This run uses the ASAP7 PDK with modified .lib files. The gates' delay, capacitance and power values were changed, so the results differ from those of the original ASAP7. The other PDK files (.lef, .gds, wire RC) are unchanged.

**config.mk**
```make
export PLATFORM = asap7
export DESIGN_NAME = loop_stack_unit_flat
export DESIGN_NICKNAME = d
export VERILOG_FILES = /design/src/rtl/loop_stack_unit_if.sv /design/src/rtl/loop_stack_unit.sv /design/src/flat_wrapper.sv
export SDC_FILE = /design/constraint.sdc
export NUM_CORES = 1
export LEC_CHECK = 0
export BUFFER_PORTS_ARGS = -buffer_cell BUFx2_ASAP7_75t_R
export CORE_MARGIN = 1
export CORE_UTILIZATION = 55
export CORNER = TC
export CTS_BUF_LIST = BUFx4_ASAP7_75t_R
export DETAILED_ROUTE_END_ITERATION = 8
export PLACE_DENSITY_LB_ADDON = 0.1
export SETUP_SLACK_MARGIN = 30.0
export SYNTH_ARGS = -nofsm -noshare
export SYNTH_HDL_FRONTEND = slang
export SYNTH_SLANG_ARGS = --single-unit
export TC_NLDM_LIB_FILES = /design/modified/asap7sc7p5t_AO_RVT_TT_nldm_211120.lib /design/modified/asap7sc7p5t_INVBUF_RVT_TT_nldm_220122.lib /design/modified/asap7sc7p5t_OA_RVT_TT_nldm_211120.lib /design/modified/asap7sc7p5t_SIMPLE_RVT_TT_nldm_211120.lib /design/modified/asap7sc7p5t_SEQ_RVT_TT_nldm_220123.lib
```
**constraint.sdc**
```tcl
# times in ps, capacitances in fF
create_clock -name i_clk -period 2100 [get_ports i_clk]
set_clock_uncertainty 10 [all_clocks]
set_input_delay 420 -clock i_clk [delete_from_list [all_inputs] [get_ports i_clk]]
set_output_delay 420 -clock i_clk [all_outputs]
set_load 1 [all_outputs]
```
**src/rtl/loop_stack_unit_if.sv**
```systemverilog
// Bus bundle for the loop stack unit: loop setup/check requests in, registered results and status out.
interface loop_stack_unit_if #(
  parameter int WIDTH = 16,
  parameter int DEPTH = 4
);
  localparam int DW = $clog2(DEPTH + 1);

  logic             i_push;
  logic [WIDTH-1:0] i_count;
  logic             i_check;
  logic [1:0]       i_type;
  logic             i_zf;
  logic [WIDTH-1:0] i_addr;
  logic [WIDTH-1:0] i_pc;
  logic             o_valid;
  logic             o_taken;
  logic [WIDTH-1:0] o_pc;
  logic [WIDTH-1:0] o_count;
  logic [DW-1:0]    o_depth;
  logic             o_err_ovf;
  logic             o_err_unf;
  logic             o_err_type;

  modport master (
    output i_push, i_count, i_check, i_type, i_zf, i_addr, i_pc,
    input  o_valid, o_taken, o_pc, o_count, o_depth, o_err_ovf, o_err_unf, o_err_type
  );

  modport slave (
    input  i_push, i_count, i_check, i_type, i_zf, i_addr, i_pc,
    output o_valid, o_taken, o_pc, o_count, o_depth, o_err_ovf, o_err_unf, o_err_type
  );
endinterface

```
**src/rtl/loop_stack_unit.sv**
```systemverilog
// Nested hardware-loop controller: a stack of loop counters with push on setup
// and decrement/pop on loop-end checks; branch decision is registered for fetch.
module loop_stack_unit #(
  parameter int WIDTH = 16,
  parameter int DEPTH = 4
) (
  input logic              i_clk,
  input logic              i_rst,
  loop_stack_unit_if.slave bus
);
  localparam int DW    = $clog2(DEPTH + 1);
  localparam int IDX_W = (DEPTH > 1) ? $clog2(DEPTH) : 1;

  logic [WIDTH-1:0] r_stack [DEPTH];
  logic [DW-1:0]    r_depth;
  logic             r_valid;
  logic             r_taken;
  logic [WIDTH-1:0] r_pc;
  logic [WIDTH-1:0] r_count;
  logic             r_err_ovf;
  logic             r_err_unf;
  logic             r_err_type;

  logic [WIDTH-1:0] w_stack_nx [DEPTH];
  logic [DW-1:0]    w_depth_nx;
  logic [IDX_W-1:0] w_top_idx;
  logic [WIDTH-1:0] w_top;
  logic             w_cont;
  logic             w_ovf;
  logic             w_unf;
  logic             w_type_err;
  logic [WIDTH-1:0] w_count_nx;

  // Check is resolved against the current top first; a same-cycle push then
  // lands on the post-check depth, reusing a slot the check may have freed.
  always_comb begin
    w_stack_nx = r_stack;
    w_depth_nx = r_depth;
    w_top_idx  = IDX_W'(r_depth - DW'(1));
    w_top      = r_stack[w_top_idx];
    w_cont     = 1'b0;
    w_ovf      = 1'b0;
    w_unf      = 1'b0;
    w_type_err = 1'b0;
    w_count_nx = '0;

    if (bus.i_check) begin
      if (r_depth == '0) begin
        w_unf = 1'b1;
      end else begin
        case (bus.i_type)
          2'b00:   w_cont = (w_top != WIDTH'(1));
          2'b01:   w_cont = (w_top != WIDTH'(1)) && bus.i_zf;
          2'b10:   w_cont = (w_top != WIDTH'(1)) && !bus.i_zf;
          default: w_type_err = 1'b1;
        endcase
        if (w_cont) w_stack_nx[w_top_idx] = w_top - WIDTH'(1);
        else        w_depth_nx = r_depth - DW'(1);
      end
    end

    if (bus.i_push) begin
      if (w_depth_nx == DW'(DEPTH)) begin
        w_ovf = 1'b1;
      end else begin
        w_stack_nx[IDX_W'(w_depth_nx)] = (bus.i_count == '0) ? WIDTH'(1) : bus.i_count;
        w_depth_nx = w_depth_nx + DW'(1);
      end
    end

    if (w_depth_nx != '0) w_count_nx = w_stack_nx[IDX_W'(w_depth_nx - DW'(1))];
  end

  always_ff @(posedge i_clk) begin
    if (i_rst) begin
      for (int i = 0; i < DEPTH; i++) r_stack[i] <= '0;
      r_depth    <= '0;
      r_valid    <= 1'b0;
      r_taken    <= 1'b0;
      r_pc       <= '0;
      r_count    <= '0;
      r_err_ovf  <= 1'b0;
      r_err_unf  <= 1'b0;
      r_err_type <= 1'b0;
    end else begin
      r_stack    <= w_stack_nx;
      r_depth    <= w_depth_nx;
      r_count    <= w_count_nx;
      r_valid    <= bus.i_check;
      r_err_ovf  <= r_err_ovf  | w_ovf;
      r_err_unf  <= r_err_unf  | w_unf;
      r_err_type <= r_err_type | w_type_err;
      if (bus.i_check) begin
        r_taken <= w_cont;
        r_pc    <= w_cont ? bus.i_addr : bus.i_pc;
      end
    end
  end

  assign bus.o_valid    = r_valid;
  assign bus.o_taken    = r_taken;
  assign bus.o_pc       = r_pc;
  assign bus.o_count    = r_count;
  assign bus.o_depth    = r_depth;
  assign bus.o_err_ovf  = r_err_ovf;
  assign bus.o_err_unf  = r_err_unf;
  assign bus.o_err_type = r_err_type;
endmodule

```
**src/flat_wrapper.sv**
```systemverilog
// flat-port wrapper written by rule: the top's interface ports become plain ports
module loop_stack_unit_flat 
#(
  parameter int WIDTH = 16,
  parameter int DEPTH = 4
)
  (i_clk, i_rst, bus_i_push, bus_i_count, bus_i_check, bus_i_type, bus_i_zf, bus_i_addr, bus_i_pc, bus_o_valid, bus_o_taken, bus_o_pc, bus_o_count, bus_o_depth, bus_o_err_ovf, bus_o_err_unf, bus_o_err_type);
  loop_stack_unit_if #(.WIDTH(WIDTH), .DEPTH(DEPTH)) bus_i ();
  input logic i_clk;
  input logic i_rst;
  input wire logic [$bits(bus_i.i_push)-1:0] bus_i_push;
  input wire logic [$bits(bus_i.i_count)-1:0] bus_i_count;
  input wire logic [$bits(bus_i.i_check)-1:0] bus_i_check;
  input wire logic [$bits(bus_i.i_type)-1:0] bus_i_type;
  input wire logic [$bits(bus_i.i_zf)-1:0] bus_i_zf;
  input wire logic [$bits(bus_i.i_addr)-1:0] bus_i_addr;
  input wire logic [$bits(bus_i.i_pc)-1:0] bus_i_pc;
  output wire logic [$bits(bus_i.o_valid)-1:0] bus_o_valid;
  output wire logic [$bits(bus_i.o_taken)-1:0] bus_o_taken;
  output wire logic [$bits(bus_i.o_pc)-1:0] bus_o_pc;
  output wire logic [$bits(bus_i.o_count)-1:0] bus_o_count;
  output wire logic [$bits(bus_i.o_depth)-1:0] bus_o_depth;
  output wire logic [$bits(bus_i.o_err_ovf)-1:0] bus_o_err_ovf;
  output wire logic [$bits(bus_i.o_err_unf)-1:0] bus_o_err_unf;
  output wire logic [$bits(bus_i.o_err_type)-1:0] bus_o_err_type;
  assign bus_i.i_push = bus_i_push;
  assign bus_i.i_count = bus_i_count;
  assign bus_i.i_check = bus_i_check;
  assign bus_i.i_type = bus_i_type;
  assign bus_i.i_zf = bus_i_zf;
  assign bus_i.i_addr = bus_i_addr;
  assign bus_i.i_pc = bus_i_pc;
  assign bus_o_valid = bus_i.o_valid;
  assign bus_o_taken = bus_i.o_taken;
  assign bus_o_pc = bus_i.o_pc;
  assign bus_o_count = bus_i.o_count;
  assign bus_o_depth = bus_i.o_depth;
  assign bus_o_err_ovf = bus_i.o_err_ovf;
  assign bus_o_err_unf = bus_i.o_err_unf;
  assign bus_o_err_type = bus_i.o_err_type;
  loop_stack_unit #(.WIDTH(WIDTH), .DEPTH(DEPTH)) u_core (.i_clk(i_clk), .i_rst(i_rst), .bus(bus_i));
endmodule
```
**asap7_excerpts/config.mk**
```make
# Excerpt of asap7/config.mk
# The design's config.mk overrides what is set with ?=.
export DONT_USE_CELLS          = *x1p*_ASAP7* *xp*_ASAP7*
export DONT_USE_CELLS          += SDF* ICG*
export PLACE_DENSITY ?= 0.60
export MIN_ROUTING_LAYER       ?= M2
export MIN_CLK_ROUTING_LAYER   ?= M4
export MAX_ROUTING_LAYER       ?= M7
```
**asap7_excerpts/tech.lef**
```lef
# Excerpt of asap7/lef/asap7_tech_1x_201209.lef
LAYER M2
  TYPE ROUTING ;
  DIRECTION HORIZONTAL ;
  WIDTH 0.018 ;
  PITCH 0.045 0.036 ;
END M2
LAYER M3
  TYPE ROUTING ;
  DIRECTION VERTICAL ;
  PITCH 0.036 ;
  WIDTH 0.018 ;
END M3
LAYER M4
  TYPE ROUTING ;
  DIRECTION HORIZONTAL ;
  PITCH 0.048 ;
  WIDTH 0.024 ;
END M4
LAYER M5
  TYPE ROUTING ;
  DIRECTION VERTICAL ;
  PITCH 0.048 ;
  WIDTH 0.024 ;
END M5
LAYER M6
  TYPE ROUTING ;
  DIRECTION HORIZONTAL ;
  PITCH 0.064 ;
  WIDTH 0.032 ;
END M6
LAYER M7
  TYPE ROUTING ;
  DIRECTION VERTICAL ;
  PITCH 0.064 ;
  WIDTH 0.032 ;
  TYPE ROUTING ;
  DIRECTION VERTICAL ;
END M7
# Excerpt of asap7/lef/asap7sc7p5t_28_R_1x_220121a.lef
SITE asap7sc7p5t
  CLASS CORE ;
  SIZE 0.054 BY 0.270 ;
END asap7sc7p5t
```
**asap7_excerpts/setRC.tcl**
```tcl
# Excerpt of asap7/setRC.tcl
# Resistance in kohm and capacitance in fF, per um of wire. Final timing uses extracted values instead.
set_layer_rc -layer M2 -resistance 4.62311E-02 -capacitance 1.84542E-01
set_layer_rc -layer M3 -resistance 3.63251E-02 -capacitance 1.53955E-01
set_layer_rc -layer M4 -resistance 2.03083E-02 -capacitance 1.89434E-01
set_layer_rc -layer M5 -resistance 1.93005E-02 -capacitance 1.71593E-01
set_layer_rc -layer M6 -resistance 1.18619E-02 -capacitance 1.76146E-01
set_layer_rc -layer M7 -resistance 1.25311E-02 -capacitance 1.47030E-01
set_wire_rc -signal -resistance 3.23151E-02 -capacitance 1.73323E-01
set_wire_rc -clock -resistance 5.13971E-02 -capacitance 1.44549E-01
```
**asap7_excerpts/modified/cells.lib**
```liberty
/* modified .lib: these are not the original PDK's values */
/* An excerpt, not the whole library; the values are the modified ones that the flow read. It holds,
   for a selection of cell families, the type with the most total area after synthesis of the first
   run. Some cells of the worst setup path after synthesis of the first run are included. Delay
   tables are given for some arcs of that path, cut to the rows and columns near its slews and
   loads. Where several tables fit an arc's edges, the slowest sets its delay; tables that set no
   delay on this path are left out. Further tables are examples, with their first few index points
   only. Units and nominal conditions, the same in each file, are given once. Other cells,
   attributes and tables are omitted. */
/* /design/modified/asap7sc7p5t_AO_RVT_TT_nldm_211120.lib (modified) */
library (asap7sc7p5t_AO_RVT_TT_nldm_211120) {
  delay_model : table_lookup;
  capacitive_load_unit (1,ff);
  leakage_power_unit : "1pW";
  time_unit : "1ps";
  voltage_unit : "1V";
  input_threshold_pct_fall : 50;
  input_threshold_pct_rise : 50;
  nom_voltage : 0.7;
  output_threshold_pct_fall : 50;
  output_threshold_pct_rise : 50;
  slew_lower_threshold_pct_fall : 10;
  slew_lower_threshold_pct_rise : 10;
  slew_upper_threshold_pct_fall : 90;
  slew_upper_threshold_pct_rise : 90;
  lu_table_template (delay_template_7x7_x1) {
    variable_1 : input_net_transition;
    variable_2 : total_output_net_capacitance;
  }
  cell (AOI211x1_ASAP7_75t_R) {
    area : 0.17496;
    leakage_power () {
      value : 119.526;
    }
    pin (Y) {
      direction : output;
      function : "(!A1 * !B * !C) + (!A2 * !B * !C)";
    }
    pin (A1) {
      direction : input;
      capacitance : 0.895274;
      rise_capacitance : 0.886563;
      fall_capacitance : 0.895274;
    }
    pin (A2) {
      direction : input;
      capacitance : 0.986513;
      rise_capacitance : 0.969309;
      fall_capacitance : 0.986513;
    }
    pin (B) {
      direction : input;
      capacitance : 0.959932;
      rise_capacitance : 0.94499;
      fall_capacitance : 0.959932;
    }
    pin (C) {
      direction : input;
      capacitance : 1.05097;
      rise_capacitance : 1.05097;
      fall_capacitance : 1.05023;
    }
  }
  cell (AOI21x1_ASAP7_75t_R) {
    area : 0.11664;
    pin (Y) {
      direction : output;
      function : "(!A1 * !B) + (!A2 * !B)";
      timing () {
        related_pin : "B";
        timing_sense : negative_unate;
        timing_type : combinational;
        when : "(A1 * !A2)";
        cell_rise (delay_template_7x7_x1) {
          index_1 ("40, 80, 160");
          index_2 ("0.72, 1.44, 2.88, 5.76");
          values ( \
            "29.3301, 35.6372, 46.033, 63.5034", \
            "38.0952, 46.4871, 60.4924, 82.844", \
            "49.576, 60.8112, 79.7912, 109.171" \
          );
        }
      }
    }
    pin (A1) {
      direction : input;
      capacitance : 1.21265;
      rise_capacitance : 1.19772;
      fall_capacitance : 1.21265;
    }
    pin (A2) {
      direction : input;
      capacitance : 1.04999;
      rise_capacitance : 1.04999;
      fall_capacitance : 1.04909;
    }
    pin (B) {
      direction : input;
      capacitance : 1.23646;
      rise_capacitance : 1.23646;
      fall_capacitance : 1.23432;
    }
  }
}
/* /design/modified/asap7sc7p5t_INVBUF_RVT_TT_nldm_220122.lib (modified) */
library (asap7sc7p5t_INVBUF_RVT_TT_nldm_211120) {
  lu_table_template (delay_template_7x7_x1) {
    variable_1 : input_net_transition;
    variable_2 : total_output_net_capacitance;
  }
  cell (BUFx2_ASAP7_75t_R) {
    area : 0.0729;
    leakage_power () {
      value : 199.182;
    }
    pin (Y) {
      direction : output;
      function : "A";
      timing () {
        related_pin : "A";
        timing_sense : positive_unate;
        timing_type : combinational;
        cell_rise (delay_template_7x7_x1) {
          index_1 ("5, 10");
          index_2 ("5.76, 11.52");
          values ( \
            "27.6032, 39.6426", \
            "29.5161, 41.4839" \
          );
        }
      }
    }
    pin (A) {
      direction : input;
      capacitance : 0.534279;
      rise_capacitance : 0.534279;
      fall_capacitance : 0.53423;
    }
  }
  cell (BUFx6f_ASAP7_75t_R) {
    area : 0.1458;
    pin (Y) {
      direction : output;
      function : "A";
      timing () {
        related_pin : "A";
        timing_sense : positive_unate;
        timing_type : combinational;
        cell_fall (delay_template_7x7_x1) {
          index_1 ("40, 80");
          index_2 ("2.88, 5.76, 11.52");
          values ( \
            "28.3646, 30.7864, 34.841", \
            "37.0016, 39.6378, 43.8617" \
          );
        }
      }
    }
    pin (A) {
      direction : input;
      capacitance : 1.20287;
      rise_capacitance : 1.20169;
      fall_capacitance : 1.20287;
    }
  }
  cell (INVx1_ASAP7_75t_R) {
    area : 0.04374;
    leakage_power () {
      value : 58.321;
    }
    pin (Y) {
      direction : output;
      function : "!A";
      timing () {
        related_pin : "A";
        timing_sense : negative_unate;
        timing_type : combinational;
        cell_fall (delay_template_7x7_x1) {
          index_1 ("10, 20, 40, 80");
          index_2 ("5.76, 11.52");
          values ( \
            "30.428, 53.8789", \
            "34.8982, 58.4627", \
            "44.1617, 67.6053", \
            "59.3995, 85.7256" \
          );
        }
      }
    }
    pin (A) {
      direction : input;
      capacitance : 0.650924;
      rise_capacitance : 0.650924;
      fall_capacitance : 0.650629;
    }
  }
}
/* /design/modified/asap7sc7p5t_OA_RVT_TT_nldm_211120.lib (modified) */
library (asap7sc7p5t_OA_RVT_TT_nldm_211120) {
  lu_table_template (delay_template_7x7_x1) {
    variable_1 : input_net_transition;
    variable_2 : total_output_net_capacitance;
  }
  power_lut_template (power_template_7x7_x1) {
    variable_1 : input_transition_time;
    variable_2 : total_output_net_capacitance;
  }
  cell (OA211x2_ASAP7_75t_R) {
    area : 0.11664;
    leakage_power () {
      value : 247.176;
    }
    pin (Y) {
      direction : output;
      function : "(A1 * B * C) + (A2 * B * C)";
      timing () {
        related_pin : "B";
        timing_sense : positive_unate;
        timing_type : combinational;
        when : "(A1 * A2 * C)";
        cell_fall (delay_template_7x7_x1) {
          index_1 ("10, 20, 40, 80, 160");
          index_2 ("1.44, 2.88, 5.76");
          values ( \
            "67.0404, 74.3981, 86.0283", \
            "73.0472, 80.3694, 92.0784", \
            "86.8646, 94.09, 105.892", \
            "112.217, 119.643, 131.395", \
            "150.836, 159.261, 172.123" \
          );
        }
      }
      internal_power () {
        related_pin : "C";
        when : "(!A1 * A2 * B)";
        rise_power (power_template_7x7_x1) {
          index_1 ("5, 10");
          index_2 ("1.44, 2.88");
          values ( \
            "0.220766, 0.228017", \
            "0.218453, 0.225868" \
          );
        }
      }
    }
    pin (A1) {
      direction : input;
      capacitance : 0.668686;
      rise_capacitance : 0.661879;
      fall_capacitance : 0.668686;
    }
    pin (A2) {
      direction : input;
      capacitance : 0.708164;
      rise_capacitance : 0.707812;
      fall_capacitance : 0.708164;
    }
    pin (B) {
      direction : input;
      capacitance : 0.539522;
      rise_capacitance : 0.539522;
      fall_capacitance : 0.530942;
    }
    pin (C) {
      direction : input;
      capacitance : 0.554102;
      rise_capacitance : 0.554102;
      fall_capacitance : 0.542323;
    }
  }
}
/* /design/modified/asap7sc7p5t_SIMPLE_RVT_TT_nldm_211120.lib (modified) */
library (asap7sc7p5t_SIMPLE_RVT_TT_nldm_211120) {
  lu_table_template (delay_template_7x7_x1) {
    variable_1 : input_net_transition;
    variable_2 : total_output_net_capacitance;
  }
  power_lut_template (power_template_7x7_x1) {
    variable_1 : input_transition_time;
    variable_2 : total_output_net_capacitance;
  }
  cell (AND2x2_ASAP7_75t_R) {
    area : 0.08748;
    leakage_power () {
      value : 155.777;
    }
    pin (Y) {
      direction : output;
      function : "(A * B)";
      timing () {
        related_pin : "A";
        timing_sense : positive_unate;
        timing_type : combinational;
        cell_rise (delay_template_7x7_x1) {
          index_1 ("5, 10, 20");
          index_2 ("1.44, 2.88");
          values ( \
            "22.5648, 26.7258", \
            "23.9714, 28.1198", \
            "26.6522, 30.7934" \
          );
        }
      }
    }
    pin (A) {
      direction : input;
      capacitance : 0.65249;
      rise_capacitance : 0.65249;
      fall_capacitance : 0.634639;
    }
    pin (B) {
      direction : input;
      capacitance : 0.710535;
      rise_capacitance : 0.710134;
      fall_capacitance : 0.710535;
    }
  }
  cell (NAND2x1_ASAP7_75t_R) {
    area : 0.08748;
    leakage_power () {
      value : 100.359;
    }
    pin (Y) {
      direction : output;
      function : "(!A) + (!B)";
      timing () {
        related_pin : "A";
        timing_sense : negative_unate;
        timing_type : combinational;
        cell_rise (delay_template_7x7_x1) {
          index_1 ("5, 10, 20");
          index_2 ("0.72, 1.44");
          values ( \
            "12.245, 15.7427", \
            "14.2691, 17.8817", \
            "18.5858, 22.1303" \
          );
        }
      }
      internal_power () {
        related_pin : "B";
        rise_power (power_template_7x7_x1) {
          index_1 ("5, 10");
          index_2 ("0.72, 1.44");
          values ( \
            "0.213285, 0.221769", \
            "0.204894, 0.211541" \
          );
        }
      }
    }
    pin (A) {
      direction : input;
      capacitance : 0.990183;
      rise_capacitance : 0.990183;
      fall_capacitance : 0.953971;
    }
    pin (B) {
      direction : input;
      capacitance : 0.990331;
      rise_capacitance : 0.988843;
      fall_capacitance : 0.990331;
    }
  }
  cell (NOR2x1_ASAP7_75t_R) {
    area : 0.08748;
    leakage_power () {
      value : 141.148;
    }
    pin (Y) {
      direction : output;
      function : "(!A * !B)";
      timing () {
        related_pin : "A";
        timing_sense : negative_unate;
        timing_type : combinational;
        cell_rise (delay_template_7x7_x1) {
          index_1 ("5, 10");
          index_2 ("0.72, 1.44");
          values ( \
            "17.4728, 22.7547", \
            "20.3035, 25.6272" \
          );
        }
      }
    }
    pin (A) {
      direction : input;
      capacitance : 1.2517;
      rise_capacitance : 1.20468;
      fall_capacitance : 1.2517;
    }
    pin (B) {
      direction : input;
      capacitance : 1.27147;
      rise_capacitance : 1.27147;
      fall_capacitance : 1.26839;
    }
  }
  cell (OR3x1_ASAP7_75t_R) {
    area : 0.08748;
    leakage_power () {
      value : 169.913;
    }
    pin (Y) {
      direction : output;
      function : "(A) + (B) + (C)";
      timing () {
        related_pin : "A";
        timing_sense : positive_unate;
        timing_type : combinational;
        cell_fall (delay_template_7x7_x1) {
          index_1 ("10, 20");
          index_2 ("0.72, 1.44");
          values ( \
            "37.4998, 42.5338", \
            "41.5183, 46.5401" \
          );
        }
      }
    }
    pin (A) {
      direction : input;
      capacitance : 0.668405;
      rise_capacitance : 0.668405;
      fall_capacitance : 0.666036;
    }
    pin (B) {
      direction : input;
      capacitance : 0.62496;
      rise_capacitance : 0.61217;
      fall_capacitance : 0.62496;
    }
    pin (C) {
      direction : input;
      capacitance : 0.625283;
      rise_capacitance : 0.611299;
      fall_capacitance : 0.625283;
    }
  }
  cell (OR5x1_ASAP7_75t_R) {
    area : 0.11664;
    pin (Y) {
      direction : output;
      function : "(A) + (B) + (C) + (D) + (E)";
      timing () {
        related_pin : "A";
        timing_sense : positive_unate;
        timing_type : combinational;
        cell_fall (delay_template_7x7_x1) {
          index_1 ("40, 80");
          index_2 ("1.44, 2.88, 5.76");
          values ( \
            "69.2128, 79.3429, 96.1995", \
            "82.2083, 92.5532, 109.44" \
          );
        }
      }
    }
    pin (A) {
      direction : input;
      capacitance : 0.583827;
      rise_capacitance : 0.583827;
      fall_capacitance : 0.582286;
    }
    pin (B) {
      direction : input;
      capacitance : 0.530724;
      rise_capacitance : 0.517716;
      fall_capacitance : 0.530724;
    }
    pin (C) {
      direction : input;
      capacitance : 0.528847;
      rise_capacitance : 0.515466;
      fall_capacitance : 0.528847;
    }
    pin (D) {
      direction : input;
      capacitance : 0.529559;
      rise_capacitance : 0.516456;
      fall_capacitance : 0.529559;
    }
    pin (E) {
      direction : input;
      capacitance : 0.571717;
      rise_capacitance : 0.557665;
      fall_capacitance : 0.571717;
    }
  }
  cell (XNOR2x2_ASAP7_75t_R) {
    area : 0.16038;
    leakage_power () {
      value : 276.748;
    }
    pin (Y) {
      direction : output;
      function : "(A * B) + (!A * !B)";
      timing () {
        related_pin : "A";
        timing_sense : positive_unate;
        timing_type : combinational;
        when : "B";
        cell_rise (delay_template_7x7_x1) {
          index_1 ("5, 10, 20");
          index_2 ("1.44, 2.88, 5.76");
          values ( \
            "30.1645, 35.2553, 43.9976", \
            "31.755, 36.845, 45.5891", \
            "34.8517, 39.9249, 48.6365" \
          );
        }
      }
    }
    pin (A) {
      direction : input;
      capacitance : 1.10883;
      rise_capacitance : 1.10397;
      fall_capacitance : 1.10883;
    }
    pin (B) {
      direction : input;
      capacitance : 1.072;
      rise_capacitance : 1.072;
      fall_capacitance : 0.952778;
    }
  }
}
/* /design/modified/asap7sc7p5t_SEQ_RVT_TT_nldm_220123.lib (modified) */
library (asap7sc7p5t_SEQ_RVT_TT_nldm_220123) {
  lu_table_template (delay_template_7x7) {
    variable_1 : input_net_transition;
    variable_2 : total_output_net_capacitance;
  }
  power_lut_template (passive_power_template_7x1) {
    variable_1 : input_transition_time;
  }
  cell (DFFHQNx1_ASAP7_75t_R) {
    area : 0.2916;
    leakage_power () {
      value : 218.25;
    }
    pin (QN) {
      direction : output;
      function : "IQN";
      timing () {
        related_pin : "CLK";
        timing_sense : non_unate;
        timing_type : rising_edge;
        cell_rise (delay_template_7x7) {
          index_1 ("5, 10, 20");
          index_2 ("0.72, 1.44, 2.88");
          values ( \
            "63.2956, 69.874, 80.5881", \
            "65.6253, 72.2111, 82.9275", \
            "70.024, 76.6117, 87.3269" \
          );
        }
      }
    }
    pin (CLK) {
      direction : input;
      capacitance : 0.579178;
      rise_capacitance : 0.57885;
      fall_capacitance : 0.579178;
      internal_power () {
        when : "(!D * !QN)";
        fall_power (passive_power_template_7x1) {
          index_1 ("5, 10");
          values ( \
            "0.889447, 0.884128" \
          );
        }
      }
    }
    pin (D) {
      direction : input;
      capacitance : 0.681763;
      rise_capacitance : 0.681763;
      fall_capacitance : 0.677961;
    }
    ff (IQN,IQNN) {
      clocked_on : "CLK";
      next_state : "!D";
    }
  }
}
```
The following results are with the modified .lib, not the original.
==> Yosys cells after proc, flatten, opt, wreduce, memory -nomap -nowiden <==
Cells that the tools add are included.
{ "totals": {"reg_bits": 104, "output_inout_bits": 40, "wordCells": 79} }
{ "op_classes": {"addsub": 4, "n_lt_le_gt_ge": 5, "n_eq_ne": 4, "n_mux": 36, "n_bitwise": 7, "n_reduce_logical": 11} }
{ "op_table": {"columns": ["cell", "count"], "rows": [
  ["$mux W64", 5],
  ["$bwmux W64", 2],
  ["$mux W16", 8],
  ["$bmux W16 S2", 2],
  ["$demux W16 S2", 2],
  ["$logic_not A16 Y1", 1],
  ["$ne A16 B1 Y1 const B", 1],
  ["$sub A16 B1 Y16 const B", 1],
  ["$mux W3", 5],
  ["$mux W1", 11],
  ["$ge A3 B3 Y1 const B", 3],
  ["$not A2 Y3", 3],
  ["$lt A3 B1 Y1 const B", 2],
  ["$logic_and A1 B1 Y1", 4],
  ["$add A3 B1 Y3 const B", 1],
  ["$eq A3 B3 Y1 const B", 1],
  ["$logic_not A3 Y1", 1],
  ["$or A1 B1 Y1", 3],
  ["$pmux W1 S3", 1],
  ["$reduce_bool A3 Y1", 1],
  ["$reduce_or A3 Y1", 1],
  ["$sub A3 B1 Y3 const B", 1],
  ["$eq A2 B1 Y1 const B", 1],
  ["$eq A2 B2 Y1 const B", 1],
  ["5 further kinds", 5]
]} }

==> Longest topological paths before layout <==
Gate-level depths: netlist of the first run.
{ "depth": {"depth_word": 24, "ltp_mapped": 16} }

==> Least setup slack after synthesis of the first run <==
No wires, ideal clock.
{ "synth_timing": {"kind": "in2reg", "from": "input port bus_i_check", "to": "register u_core.r_count[10], in the netlist u_core.bus.o_count[10]", "setup_time_ps": 11.8, "arrival_time_ps": 1025.6, "required_ps": 2078.2, "path_slack_ps": 1052.6, "cell_stages": 10, "path_buffers": 2, "path_cell_list": "BUFx2 INVx1 OR5x1 AOI21x1 AOI211x1 OA211x2 BUFx6f OR3x1 OA211x2 OA31x2"} }
{ "synth_via": {"elab_chain_cells": 12, "word_cells_on_any_way": 23, "cone_classes": "2 x add/sub; 2 x order compare; 1 x eq/ne; 12 x mux; 3 x bitwise; 3 x reduce/logical"} }
{ "synth_rtl": {"columns": ["element", "line_no", "rtl"], "rows": [
  ["from (decl)", "flat_wrapper.sv:13", "input wire logic [$bits(bus_i.i_check)-1:0] bus_i_check;"],
  ["$mux W3", "loop_stack_unit.sv:47", "if (bus.i_check) begin"],
  ["$not A2 Y3", "loop_stack_unit.sv:66", "w_stack_nx[IDX_W'(w_depth_nx)] = (bus.i_count == '0) ? WIDTH'(1) : bus.i_count;"],
  ["$ge A3 B3 Y1 (implied by the code) or $lt A3 B1 Y1 (tied branches)", "loop_stack_unit.sv:66", null],
  ["$logic_and A1 B1 Y1 (implied by the code)", "loop_stack_unit.sv:66", null],
  ["$mux W16", "loop_stack_unit.sv:66", null],
  ["$demux W16 S2", "loop_stack_unit.sv:66", null],
  ["$bwmux W64", "loop_stack_unit.sv:66", null],
  ["$mux W64", "loop_stack_unit.sv:63", "if (w_depth_nx == DW'(DEPTH)) begin"],
  ["$mux W64", "loop_stack_unit.sv:62", "if (bus.i_push) begin"],
  ["$bmux W16 S2", "loop_stack_unit.sv:71", "if (w_depth_nx != '0) w_count_nx = w_stack_nx[IDX_W'(w_depth_nx - DW'(1))];"],
  ["$mux W16 (implied by the code) (2 in series)", "loop_stack_unit.sv:71", null],
  ["to (signal assigned)", "loop_stack_unit.sv:88", "r_count <= w_count_nx;"],
  ["to (decl)", "loop_stack_unit.sv:19", "logic [WIDTH-1:0] r_count;"]
]} }
Parallel ways exist; a longest one is shown, timed or not. The select of a mux whose other input is x is not followed.
A chain may end at the register's enable or synchronous reset.

==> Worst setup path in the final report of the first run <==
{ "layout_timing": {"from": "register u_core.r_depth[1], in the netlist u_core.bus.o_depth[1]", "to": "register u_core.r_count[6], in the netlist u_core.bus.o_count[6]"} }
{ "layout_via": {"elab_chain_cells": 24, "word_cells_on_any_way": 46, "cone_classes": "4 x add/sub; 4 x order compare; 2 x eq/ne; 25 x mux; 4 x bitwise; 7 x reduce/logical"} }
{ "layout_rtl": {"columns": ["element", "line_no", "rtl"], "rows": [
  ["from (decl)", "loop_stack_unit.sv:15", "logic [DW-1:0] r_depth;"],
  ["from (signal assigned)", "loop_stack_unit.sv:87", "r_depth <= w_depth_nx;"],
  ["$sub A3 B1 Y3", "loop_stack_unit.sv:58", "else w_depth_nx = r_depth - DW'(1);"],
  ["$not A2 Y3 (implied by the code)", "loop_stack_unit.sv:40, loop_stack_unit.sv:57", null],
  ["$bmux W16 S2", "loop_stack_unit.sv:40", "w_top = r_stack[w_top_idx];"],
  ["$mux W16 (implied by the code) (2 in series)", "loop_stack_unit.sv:40", null],
  ["$ne A16 B1 Y1", "loop_stack_unit.sv:52, loop_stack_unit.sv:53, loop_stack_unit.sv:54", null],
  ["$logic_and A1 B1 Y1 (on tied branches)", "loop_stack_unit.sv:54, loop_stack_unit.sv:53", null],
  ["$pmux W1 S3", "loop_stack_unit.sv:51", "case (bus.i_type)"],
  ["$mux W1", "loop_stack_unit.sv:48", "if (r_depth == '0) begin"],
  ["[6 not listed]", null, null],
  ["$logic_and A1 B1 Y1 (implied by the code)", "loop_stack_unit.sv:66", null],
  ["$mux W16", "loop_stack_unit.sv:66", null],
  ["$demux W16 S2", "loop_stack_unit.sv:66", null],
  ["$bwmux W64", "loop_stack_unit.sv:66", null],
  ["$mux W64", "loop_stack_unit.sv:63", null],
  ["$mux W64", "loop_stack_unit.sv:62", null],
  ["$bmux W16 S2", "loop_stack_unit.sv:71", null],
  ["$mux W16 (implied by the code) (2 in series)", "loop_stack_unit.sv:71", null]
]} }
Parallel ways exist; a longest one is shown, timed or not. The select of a mux whose other input is x is not followed.

==> The excerpt's cells in the synthesized netlist of the first run <==
{ "synth_cell_usage": {"columns": ["cell", "count", "total_area_um2"], "rows": [
  ["DFFHQNx1", 104, 30.326],
  ["OA211x2", 128, 14.930],
  ["NAND2x1", 74, 6.474],
  ["BUFx2", 73, 5.322],
  ["AOI211x1", 28, 4.899],
  ["INVx1", 110, 4.811],
  ["AND2x2", 54, 4.724],
  ["OR3x1", 39, 3.412],
  ["XNOR2x2", 19, 3.047],
  ["AOI21x1", 13, 1.516],
  ["NOR2x1", 17, 1.487],
  ["OR5x1", 5, 0.583],
  ["BUFx6f", 2, 0.292],
  ["other types (26)", 263, 34.336],
  ["total", 929, 116.159]
]} }

==> Worst setup path after synthesis of the first run, arc by arc <==
No wires, ideal clock.
{ "synth_path_start": {"kind": "in2reg", "input_arrival_ps": 420.0} }
{ "synth_path_arcs": {"columns": ["cell", "pins", "edges", "input_slew_ps", "load_cap_fF", "arc_delay_ps"], "rows": [
  ["BUFx2", "A to Y", "rise to rise", 0.0, 6.96, 28.2],
  ["INVx1", "A to Y", "rise to fall", 35.4, 6.03, 43.1],
  ["OR5x1", "A to Y", "fall to fall", 57.4, 2.78, 84.4],
  ["AOI21x1", "B to Y", "fall to rise", 43.9, 1.89, 40.0],
  ["AOI211x1", "A2 to Y", "rise to fall", 47.7, 3.97, 72.7],
  ["OA211x2", "B to Y", "fall to fall", 98.8, 5.20, 138.6],
  ["BUFx6f", "A to Y", "fall to fall", 54.1, 7.94, 35.5],
  ["OR3x1", "A to Y", "fall to fall", 15.9, 1.06, 42.2],
  ["OA211x2", "B to Y", "fall to fall", 20.0, 1.21, 71.9],
  ["OA31x2", "A1 to Y", "fall to fall", 26.9, 0.68, 48.9]
]} }
{ "synth_capture": {"arrival_time_ps": 1025.6, "required_ps": 2078.2, "path_slack_ps": 1052.6} }

The following results are with the modified .lib, not the original.
==> results.txt, run 1 <==
- Share of the cycle needed by the critical path after routing: 60.42%
* Power share of the sequential group: 26.1%
- In the final layout, the share of cells above drive strength 1 is 43.03%.
- Initial core utilization: 56.09%
- DRT Wirelength: 3050 um
* Slack of the critical path: 831.2 ps
- Clock-pin slew reported for the worst setup and hold paths after clock tree synthesis: 37 ps
- The worst setup path is captured at a flip-flop.
* Final setup vio count: 0
* Layout net count: 1019
* M4 wire length: 400 um
* Mean number of vias per cell: 8.698
- Total vias in the final route: 9350
- Number of I/O pins: 95
* Post-DR wirelength/cell: 2.837 um
- The startpoint identified for the worst register-to-register timing path is u_core.bus.o_depth[1]$_SDFF_PP0_.
- In this run the tightest slew margin relative to its limit is 11.75%.
- First-pass GRT wire length: 4545 um
- Clock Latency Late Sink: 76 ps
- Synthesis instantiated 39 different standard cells from the library.
- Total routed wire length on the M2 layer: 1127 um
* RSZ-0062 raised after global routing: no
* Arrival @ worst endpoint: 1329 ps
- Bufs on Longest Clock Path: 2
- Among all stages on the critical path, the largest delay is contributed by OA211x2.
- Summed over all nets, the half-perimeter wirelength after detailed placement is 2006 um.
* Number of max-capacitance violations reported: 0
- Residual DRC: 0
- Largest stage delay, worst path: 182 ps
* Shortest clock period the worst path allows after layout: 1269 ps
* Post-CTS resize count: 0
* Combinational power share: 66.6%
- Startpoint of the worst hold path: u_core.bus.o_taken$_SDFFE_PP0P_
- Avg Cell Area, Syn: 0.1250 um2
- Crit path max fanout: 51
- Crit start category: flip-flop
* Fraction of synthesis flops using an asynchronous set or reset pin: 0%
* Required arrival time at the worst endpoint: 2160 ps
* Synth area leaders: DFFHQNx1 26%, OA211x2 13%, OA31x2 5.6%
- Capture point of the worst reg-to-reg path: u_core.bus.o_count[6]$_SDFF_PP0_
- Inserted Clock Buffers: 9
- The number of slew-limit violations in the final report is 0.
* Worst Hold Margin: 93.73 ps
- Internal: 0.0003430 W
- Placement row count: 53
* Post-synthesis cell area: 116.2 um2
* Synthesized Nets: 984
* Type of the setup path with the least slack: reg -> reg
* Commonest cells in the netlist: 128 x OA211x2, 110 x INVx1, 104 x DFFHQNx1
* Highest ir drop seen on vdd: 1.401 mV
- Routability-driven placement finished with a final weighted congestion of 0.6129.
- For this design, the sink count on the clock tree is 104.
- M3 routed WL: 1441 um
- TritonCTS built the clock tree.
- Global routing finished with a remaining overflow of 0.
- The worst hold path passes through 2 cells.
- Post-Place Worst Slack: 799.6 ps
- Summing internal, switching and leakage power gives 0.0005694 W.
- Length of the first detailed-routing pass in iterations: 4
- For the worst flop-to-flop path, the logic depth is 10.
- By instance count, the leading cell after synthesis is OA211x2.
- In the global route stage, overall resource usage came out at 13.23%.
- Final core utilization: 59.04%
- Core footprint: 207.1 um2
- Proportion of total power due to net switching: 39.73%
- Timing would allow up to 0.7881 GHz.
- Entering global routing, the biggest net connects 66 pins.
- Die span in y: 16.53 um
- Diode insertion count for antenna repair: 0
- DIE AREA: 273.3 um2
* Flop-to-flop setup slack: 831 ps
* Switch Pwr: 0.0002263 W
- Hold Buf Count CTS: 0
- Number of post-CTS setup repair buffers: 0
- The floorplan step set the die width to 16.53 um.
- In this run the static leakage power is 138.0 nW.
- Number of global-route vias before repair: 8147
- The final count of hold timing violations is 0.
* Hold EP: u_core.bus.o_taken$_SDFFE_PP0P_
* Antenna-violating nets left: 0
- Clk pwr share: 7.3%
* Most used DFF post-synth: DFFHQNx1
- Summed over all failing endpoints, the final setup total negative slack is 0 ps.
- In this run the worst hold path is classified as reg -> reg.
- H-tree Lvls: 3
* Result of the run: finished, final reports clean
* Ratio of total power to cell area: 4657 nW/um2
* Area growth, synth to finish: 5.259%
* Leading area contributor after synthesis: DFFHQNx1
* Fraction of synthesized cell area taken by the top area cell type: 26.11%
- Series of cell instances along the critical path: BUFx3 -> OA211x2 -> OR4x1 -> OR5x1 -> OA21x2 -> AOI211x1 -> XNOR2x2 -> AO22x1 -> OA211x2 -> OA31x2
- Number of instances in the synthesized netlist: 929
- Slew @ Worst Pin: 282.4 ps
* Total number of yosys warnings: 1
- The tree is rooted in a BUFx4.
- Library cell appearing most often on the critical path: OA211x2
- Counting flops and latches in the post-synthesis netlist gives 104.
* Proportion of synthesized chip area in sequential cells: 26.11%
* Iteration-0 DRC count of the detailed router: 213
- IO buf count: 94
kinds of logic after synthesis:
family                    count (synthesis)  share of synthesized area [%]
AOI/OAI and AO/OA                       283                          34.48
xor gates and xnor gates                 21                          2.899
and+or+nand+nor                         323                          26.07
buffers and inverters                   198                          10.44
DFF                                     104                          26.11
metal layers:
| layer | GRT usage [%] | vias up | share of wire, % |
|---|---|---|---|
| M4 | 3.785 | 87 | 13 |
| M5 | 2.866 | 2 | 2.6 |
| M7 | 0 | - | 0 |
| M1 | - | 3439 | - |
| M3 | 25.97 | 794 | 47 |
| M6 | 0 | 0 | 0.066 |
| M2 | 31.80 | 5028 | 37 |
critical path: cells and delay by family, from the launching register on:
kind	cells	cell delay (ps)
compound gates	6	683
xor+xnor	1	108
buf+inv	1	96
flops	1	154
simple gates	2	180
metrics by stage:
step                instance area, um2  std cells
CTS                              122.3       1075
finish                           122.3       1075
detailed placement               120.4       1059
floorplan                        116.2        929
global route                     122.3       1075
global placement                 120.4       1059
power groups by stage:
| stage | clock [W] | combinational, W | sequential (W) |
|---|---|---|---|
| 5_1_grt | 0.0000432 | 0.000388 | 0.000150 |
| 4_1_cts | 0.0000416 | 0.000374 | 0.000149 |
| 3_5_place_dp | 0 | 0.000374 | 0.000153 |
| 2_1_floorplan | 0 | 0.000348 | 0.000151 |
| 3_3_place_gp | 0 | 0.000373 | 0.000154 |
| 6_report | 0.0000414 | 0.000379 | 0.000149 |
sequential cells by signal (all words and copies together) (netlist names):
name                   count
u_core.r_stack            64
u_core.bus.o_depth         3
u_core.bus.o_err_ovf       1
u_core.bus.o_err_unf       1
u_core.bus.o_taken         1
u_core.bus.o_valid         1
u_core.bus.o_count        16
u_core.bus.o_err_type      1
u_core.bus.o_pc           16
final cells by class:
class | count | area [um2]
Sequential cell | 104 | 30.36
Tap cell | 106 | 3.091
Inverter | 111 | 4.913
Timing Repair Buffer | 111 | 8.340
Multi-Input combinational cell | 627 | 73.72
Clock buffer | 12 | 1.225
Fill cell | 1168 | 84.83
Clock inverter | 4 | 0.6269
how the worst max path moves through the flow:
stage,cells past startpoint,start,to
floorplan,10,bus_i_check,u_core.bus.o_count[10]$_SDFF_PP0_
global placement,9,bus_i_check,u_core.bus.o_count[6]$_SDFF_PP0_
detailed placement,9,bus_i_check,u_core.bus.o_count[6]$_SDFF_PP0_
CTS,10,u_core.bus.o_depth[1]$_SDFF_PP0_,u_core.bus.o_count[6]$_SDFF_PP0_
global route,10,u_core.bus.o_depth[1]$_SDFF_PP0_,u_core.bus.o_count[8]$_SDFF_PP0_
finish,10,u_core.bus.o_depth[1]$_SDFF_PP0_,u_core.bus.o_count[6]$_SDFF_PP0_
cells in the final DEF (no fill, tap or decap), drive strengths merged, types with 5 or more instances in the layout:
master	Yosys	layout
OAI21	8	8
NAND2	74	74
AND5	16	16
BUF	87	123
OR3	41	41
AO31	6	6
DFFHQN	104	104
NOR3	5	5
AOI21	13	13
OA211	128	128
XNOR2	19	19
OA31	30	30
AO211	10	10
OR4	23	23
NOR2	18	18
AO21	29	29
AND4	31	31
AND3	38	38
AOI221	15	15
OA21	10	10
INV	111	114
AND2	54	54
AOI211	28	28
OR5	5	5
OR2	18	18
No activity file was read; power rests on OpenSTA's default activity.
==> run 2, diff against run 1 <==
==> constraint.sdc (replaced) <==
# times in ps, capacitances in fF
create_clock -name i_clk -period 1149 [get_ports i_clk]
set_clock_uncertainty 10 [all_clocks]
set_input_delay 229.8 -clock i_clk [delete_from_list [all_inputs] [get_ports i_clk]]
set_output_delay 229.8 -clock i_clk [all_outputs]
set_load 1 [all_outputs]
The following results are with the modified .lib, not the original.
==> run 2 against run 1 <==
Total power increased by 87%; sequential power increased by 88%; via count increased by 0.99%; clock power increased by 77%; core utilization increased by 0.23 points; register-to-register slack got worse by 760 ps; die area unchanged; non-clock buffer count increased by 7; setup slack got worse by 760 ps; combinational power increased by 87%; critical endpoint is now u_core.bus.o_count[11]$_SDFF_PP0_; highest routed layer unchanged.
==> results.txt, run 2 (synthesized netlist as in run 1, its figures left out) <==
* Result of the run: finished, final reports clean (unchanged)
- The termination of the worst setup path was u_core.bus.o_count[11]$_SDFF_PP0_ (was u_core.bus.o_count[6]$_SDFF_PP0_).
- The startpoint-to-endpoint class of the critical path is reg -> reg (unchanged).
* Post-CTS resize count: 0 (unchanged)
- Share of cells above drive strength 1: 43.44% (was 43.03%)
- The number of global-route vias before repair came to 8383 (was 8147).
* Tightest slew margin relative to the limit: 15.00% (was 11.75%)
* Crit start category: flip-flop (unchanged)
- Achievable frequency: 0.9270 GHz (was 0.7881 GHz)
- Most common cell after layout, fill and taps aside: OA211x2 (unchanged)
* DIE AREA: 273.3 um2 (unchanged)
* Top library cells by usage in the layout, fill and taps aside: 128 x OA211x2, 108 x INVx1, 103 x DFFHQNx1, 94 x BUFx2, 74 x NAND2x1 (unchanged)
- The vertical extent of the die came to 16.53 um (unchanged).
- The clock tree from TritonCTS is done (unchanged).
- Initial core utilization: 56.09% (unchanged)
- Post-DR wirelength/cell: 2.858 um (was 2.837 um)
- Cells on worst reg2reg path: 10 (unchanged)
* Number of max-capacitance violations reported: 0 (unchanged)
- Shortest clock period the worst path allows after layout: 1079 ps (was 1269 ps)
* DRT Wirelength: 3092 um (was 3050 um)
- The number of H-tree levels was 3 (unchanged).
- Post-route cell area: 122.7 um2 (was 122.3 um2)
- The wire length of the first global-routing pass came to 4627 um (was 4545 um).
* DP Wirelength: 2091 um (was 2006 um)
- Final core utilization: 59.27% (was 59.04%)
* Inserted Clock Buffers: 9 (unchanged)
* Final setup vio count: 0 (unchanged)
- The number of flip-flops under the largest register name is 64 (unchanged).
- Cell with the biggest individual delay on the critical path: DFFHQNx3 (was OA211x2)
* Start of the worst register-to-register path: u_core.bus.o_depth[1]$_SDFF_PP0_ (unchanged)
* Post-detailed-placement cell area: 121.0 um2 (was 120.4 um2)
- The worst supply voltage drop on vdd was 2.586 mV (was 1.401 mV).
- The clock transition at the register clock pins on the worst setup and hold paths after CTS is 39 ps (was 37 ps).
- Capture point of the worst reg-to-reg path: u_core.bus.o_count[11]$_SDFF_PP0_ (was u_core.bus.o_count[6]$_SDFF_PP0_)
- IO buf count: 94 (unchanged)
- The maximum cell stage delay along the critical path was 155 ps (was 182 ps).
- The initial DRC count is 248 (was 213).
- The number of nets with antenna violations after routing is 0 (unchanged).
* Bufs on Longest Clock Path: 2 (unchanged)
- The number of slew-limit violations in the final report is 0 (unchanged).
* RD Place Congestion: 0.6417 (was 0.6129)
* Die boundary width: 16.53 um (unchanged)
- Diode insertion count for antenna repair: 0 (unchanged)
* Length of the first detailed-routing pass in iterations: 4 (unchanged)
* Mean number of vias per cell: 8.727 (was 8.698)
* Remaining global-route overflow: 0 (unchanged)
- Slew @ Worst Pin: 272.0 ps (was 282.4 ps)
- The class of the tightest hold or removal check is reg -> reg (unchanged).
* Largest register by flop count: u_core.r_stack (unchanged)
- The via count was 9443 (was 9350).
- The placement-stage worst setup slack is 32.45 ps (was 799.6 ps).
- The sum of negative setup slack was 0 ps (unchanged).
- Residual DRC: 0 (unchanged)
- Area growth, synth to finish: 5.660% (was 5.259%)
- The final count of hold timing violations came to 0 (unchanged).
- First element of the critical path: u_core.bus.o_depth[1]$_SDFF_PP0_ (unchanged)
- The area of the core is 207.1 um2 (unchanged).
- Type of destination of the critical path: flip-flop (unchanged)
- The largest net degree at the start of global routing came to 43 (was 66).
- The highest net fanout along the worst path is 24 (was 51).
* Number of I/O pins: 95 (unchanged)
- The data arrival at the endpoint of the critical path came to 1137 ps (was 1329 ps).
- The number of clock sinks is 104 (unchanged).
- Series of cell instances along the critical path: BUFx3 -> OA211x2 -> OR4x1 -> OR5x1 -> OA21x2 -> AOI211x1 -> XNOR2x2 -> NAND2x1 -> OA211x2 -> OA31x2 (was BUFx3 -> OA211x2 -> OR4x1 -> OR5x1 -> OA21x2 -> AOI211x1 -> XNOR2x2 -> AO22x1 -> OA211x2 -> OA31x2)
- The placement row count came to 53 (unchanged).
- The post-layout net count was 1026 (was 1019).
- The final critical-path share of the clock period was 93.88% (was 60.42%).
- Clk Tree Root Cell: BUFx4 (unchanged)
* Leakage power figure: 139.6 nW (was 138.0 nW)
* Clock Latency Late Sink: 75 ps (was 76 ps)
- GR Util All Layers: 13.33% (was 13.23%)
* RSZ-0062 raised after global routing: no (unchanged)
* Ratio of total power to cell area: 8664 nW/um2 (was 4657 nW/um2)
- The setup slack on the worst flop-to-flop path was 70 ps (was 831 ps).
* Required arrival time at the worst endpoint: 1208 ps (was 2160 ps)
- The library cell appearing most often on the critical path is OA211x2 (unchanged).
- Slack of the critical path: 70.26 ps (was 831.2 ps)
* Number of fill cells in the layout: 1128 (was 1168)
## run 2: cell count changes in the layout (fill, tap and decap cells not counted), sizes merged
cell     previous run  this run
BUF               123       129
CKINVDC             1         0
INV               114       116
## run 2: final cells by class
cell class | count | area (um2) | share of cell area [%]
clock buffer | 11 | 1.123 | 0.9147
clock inverter | 5 | 0.4666 | 0.3801
inverter | 111 | 4.913 | 4.003
multi-input combinational | 627 | 73.72 | 60.06
sequential | 104 | 30.36 | 24.73
tap | 106 | 3.091 | 2.518
timing repair buffer | 118 | 9.069 | 7.389
## run 2: timing repair
item	CTS	global route
pin swaps	1	1
setup buffers	0	1
setup endpoints to repair	11	13
hold buffers	0	0
## run 2: power by group
part,internal [W],total [W],switching (W)
Combinational,0.000356,0.000710,0.000354
Sequential,0.000259,0.000280,0.0000213
Clock,0.0000294,0.0000733,0.0000439
Total,0.000644,0.00106,0.000419
## run 2: critical path, delay by kind of cell (launching register included)
| family | cells | cell delay [ps] |
|---|---|---|
| AO/OA/AOI/OAI | 5 | 461 |
| flip-flops | 1 | 155 |
| AND/OR/NAND/NOR | 3 | 268 |
| XOR/XNOR | 1 | 99 |
| buffers and inverters | 1 | 67 |
## run 2: per-stage QoR
stage	cells	hold WS [ps]	power, W
after global routing	1082	96.21	0.001086
after CTS	1081	92.48	0.001051
after floorplan	929	88.28	0.0009105
after global placement	1065	91.32	0.0009843
final	1082	92.15	0.001063
after detailed placement	1065	92.62	0.0009842
## run 2: per-layer routing
metal / routed length (um) / track usage, %
M2: 1139 / 31.83
M3: 1446 / 26.35
M4: 401 / 3.715
M5: 102 / 2.998
M6: 1 / 0
M7: 0 / 0
## run 2: worst min path at each step
stage                                    startpoint                               to  cells past startpoint
floorplan           u_core.bus.o_taken$_SDFFE_PP0P_  u_core.bus.o_taken$_SDFFE_PP0P_                      2
global placement    u_core.bus.o_taken$_SDFFE_PP0P_  u_core.bus.o_taken$_SDFFE_PP0P_                      2
detailed placement  u_core.bus.o_taken$_SDFFE_PP0P_  u_core.bus.o_taken$_SDFFE_PP0P_                      2
CTS                 u_core.bus.o_taken$_SDFFE_PP0P_  u_core.bus.o_taken$_SDFFE_PP0P_                      2
global route        u_core.bus.o_taken$_SDFFE_PP0P_  u_core.bus.o_taken$_SDFFE_PP0P_                      2
finish              u_core.bus.o_taken$_SDFFE_PP0P_  u_core.bus.o_taken$_SDFFE_PP0P_                      2
==> run 3, diff against run 2 <==
--- a/config.mk
+++ b/config.mk
@@ -12,7 +12,9 @@
 export CTS_BUF_LIST = BUFx4_ASAP7_75t_R
 export DETAILED_ROUTE_END_ITERATION = 8
 export PLACE_DENSITY_LB_ADDON = 0.1
+export RECOVER_POWER = 50
 export SETUP_SLACK_MARGIN = 30.0
+export SLEW_MARGIN = 5
 export SYNTH_ARGS = -nofsm -noshare
 export SYNTH_HDL_FRONTEND = slang
 export SYNTH_SLANG_ARGS = --single-unit
The following results are with the modified .lib, not the original.
==> run 3 against run 2 <==
Count of clock-buffer cells in the layout unchanged; core utilization about the same; highest routed layer is now M5; register-to-register slack worse by 22 ps.
==> results.txt, run 3 (synthesized netlist as in run 1, its figures left out) <==
- Pin count of the biggest net entering global routing: 43 (unchanged)
- The data arrival at the endpoint of the critical path came to 1146 ps (was 1137 ps).
* Total vias in the final route: 9427 (was 9443)
- Achievable frequency: 0.9086 GHz (was 0.9270 GHz)
- Share of cells above drive strength 1: 43.24% (was 43.44%)
- Tightest slew margin relative to the limit: 7.111% (was 15.00%)
- Clock Latency Late Sink: 75 ps (about the same)
- The setup slack on the worst flop-to-flop path was 48 ps (was 70 ps).
- Cells on worst reg2reg path: 12 (was 10)
- GR Util All Layers: 13.33% (unchanged)
- The number of flip-flops under the largest register name is 64 (unchanged).
- Required arrival time at the worst endpoint: 1194 ps (was 1208 ps)
- The number of buffers on the longest clock path is 2 (unchanged).
- The sum of negative setup slack came to 0 ps (unchanged).
- Worst Hold Class: reg -> reg (unchanged)
- Start of the worst register-to-register path: u_core.bus.o_depth[1]$_SDFF_PP0_ (unchanged)
* Area growth, synth to finish: 5.573% (was 5.660%)
- The startpoint type of the worst setup path is a flip-flop (unchanged).
* TritonCTS clock tree: done (unchanged)
- Hold EP: u_core.bus.o_taken$_SDFFE_PP0P_ (unchanged)
- Share of the cycle needed by the critical path after routing: 95.79% (was 93.88%)
* Length of the first detailed-routing pass in iterations: 4 (unchanged)
- The post-layout net count came to 1026 (unchanged).
- The clock root buffer was BUFx4 (unchanged).
- Total count of max-transition violations in the final report: 0 (unchanged)
* Shortest clock period the worst path allows after layout: 1101 ps (was 1079 ps)
* DIE AREA: 273.3 um2 (unchanged)
- Remaining global-route overflow: 0 (unchanged)
- The initial DRC count is 239 (was 248).
- Die span in y: 16.53 um (unchanged)
- The fill cell instance count of the final layout came to 1134 (was 1128).
- The average wire length per cell after detail routing came to 2.862 um (was 2.858 um).
- The power density over the cells was 8662 nW/um2 (was 8664 nW/um2).
* Startpoint of the worst hold path: u_core.bus.o_taken$_SDFFE_PP0P_ (unchanged)
- The effective utilization at floorplan was 56.09% (unchanged).
- Capture point of the worst reg-to-reg path: u_core.bus.o_count[15]$_SDFF_PP0_ (was u_core.bus.o_count[11]$_SDFF_PP0_)
- Number of max-capacitance violations reported: 0 (unchanged)
* First-pass GRT wire length: 4627 um (unchanged)
- Slack of the critical path: 48.34 ps (was 70.26 ps)
* IO buf count: 94 (unchanged)
- The area of the core is 207.1 um2 (unchanged).
- The number of stages on the worst hold path came to 2 (unchanged).
* RSZ-0062 raised after global routing: no (unchanged)
- The most common cell after layout, fill and taps aside was OA211x2 (unchanged).
- The weighted congestion reported at the end of routability-driven placement is 0.6417 (unchanged).
- The number of global-route vias before repair was 8383 (unchanged).
* Largest register by flop count: u_core.r_stack (unchanged)
* Clock-pin slew reported for the worst setup and hold paths after clock tree synthesis: 39 ps (about the same)
- Type of the setup path with the least slack: reg -> reg (unchanged)
- The detailed-route vias per instance came to 8.713 (was 8.727).
- The worst supply voltage drop on vdd came to 2.586 mV (about the same).
- Final setup vio count: 0 (unchanged)
- The final count of hold timing violations was 0 (unchanged).
- Hold Buf Count CTS: 0 (unchanged)
- The boundary pin count came to 95 (unchanged).
* Inserted Clock Buffers: 9 (unchanged)
- DP Wirelength: 2091 um (unchanged)
* H-tree Lvls: 3 (unchanged)
* Post-Place Worst Slack: 32.45 ps (unchanged)
* Die boundary width: 16.53 um (unchanged)
- The number of nets with antenna violations after routing is 0 (unchanged).
- Result of the run: finished, final reports clean (unchanged).
- Type of destination of the critical path: flip-flop (unchanged)
- The highest net fanout along the worst path came to 28 (was 24).
- Num Clock Sinks: 104 (unchanged)
- The final routed DRC violation total was 0 (unchanged).
- The total inserted antenna cells was 0 (unchanged).
- DRT Wirelength: 3097 um (was 3092 um)
- The leakage dissipation came to 139.0 nW (was 139.6 nW).
* Slew @ Worst Pin: 297.2 ps (was 272.0 ps)
- Top library cells by usage in the layout, fill and taps aside: 128 x OA211x2, 109 x INVx1, 103 x DFFHQNx1, 99 x BUFx2, 74 x NAND2x1 (was 128 x OA211x2, 108 x INVx1, 103 x DFFHQNx1, 94 x BUFx2, 74 x NAND2x1).
- The placement row count is 53 (unchanged).
==> run 3: cell type report <==
| type | instances | area, um2 | share of cell area (%) |
|---|---|---|---|
| clock buffer | 11 | 1.123 | 0.9155 |
| inverter | 111 | 4.899 | 3.995 |
| sequential | 104 | 30.36 | 24.75 |
| tap | 106 | 3.091 | 2.521 |
| clock inverter | 5 | 0.4666 | 0.3805 |
| timing repair buffer | 118 | 8.996 | 7.336 |
| multi-input combinational | 627 | 73.70 | 60.10 |
==> run 3: per-layer routing <==
layer | global-route usage, % | vias to the layer above | routed length [um]
M1 | - | 3453 | -
M2 | 31.83 | 5106 | 1134
M3 | 26.35 | 764 | 1451
M4 | 3.715 | 104 | 411
M5 | 2.998 | 0 | 101
M6 | 0 | 0 | 0
M7 | 0 | - | 0
==> run 3: timing repair <==
item / in CTS / in global routing
endpoints found under the setup margin: 11 / 13
pin swaps: 1 / 1
resized for setup: 0 / 0
setup buffers: 0 / 1
==> run 3: worst max path at each step <==
stage,startpoint,end,slack (ps),cells past startpoint
2_1_floorplan,u_core.bus.o_depth[0]$_SDFF_PP0_,u_core.bus.o_count[10]$_SDFF_PP0_,284,13
4_1_cts,u_core.bus.o_depth[1]$_SDFF_PP0_,u_core.bus.o_count[0]$_SDFF_PP0_,39,10
3_5_place_dp,u_core.bus.o_depth[1]$_SDFF_PP0_,u_core.bus.o_count[0]$_SDFF_PP0_,32,10
5_1_grt,u_core.bus.o_depth[1]$_SDFF_PP0_,u_core.bus.o_count[7]$_SDFF_PP0_,28,13
3_3_place_gp,u_core.bus.o_depth[1]$_SDFF_PP0_,u_core.bus.o_count[0]$_SDFF_PP0_,39,10
6_report,u_core.bus.o_depth[1]$_SDFF_PP0_,u_core.bus.o_count[15]$_SDFF_PP0_,48,12
==> run 3: report_power, final <==
part	switching [W]	internal [W]
Combinational	0.000354	0.000355
Sequential	0.0000213	0.000259
Clock	0.0000439	0.0000294
Total	0.000419	0.000643
==> run 3: worst max-delay path: stages (launching register included) <==
cell and delay, ps:
DFFHQNx3 155, BUFx6f 55, OA211x2 86, OR4x2 89, OR4x2 97, NOR3x2 39
BUFx2 84, OAI21x1 51, BUFx3 54, AO211x2 88, OA211x2 132, AOI211x1 39
OA31x2 88
==> run 3: stage by stage <==
step           cell area, um2  instances  total power, W  util (%)  hold slack [ps]
5_1_grt                 122.6       1082        0.001085     59.22            96.21
4_1_cts                 122.6       1081        0.001051     59.19            92.48
2_1_floorplan           116.2        929       0.0009105         -            88.28
3_5_place_dp            121.0       1065       0.0009842     58.43            92.62
6_report                122.6       1082        0.001062     59.22            92.15
3_3_place_gp            121.0       1065       0.0009843     58.43            91.32
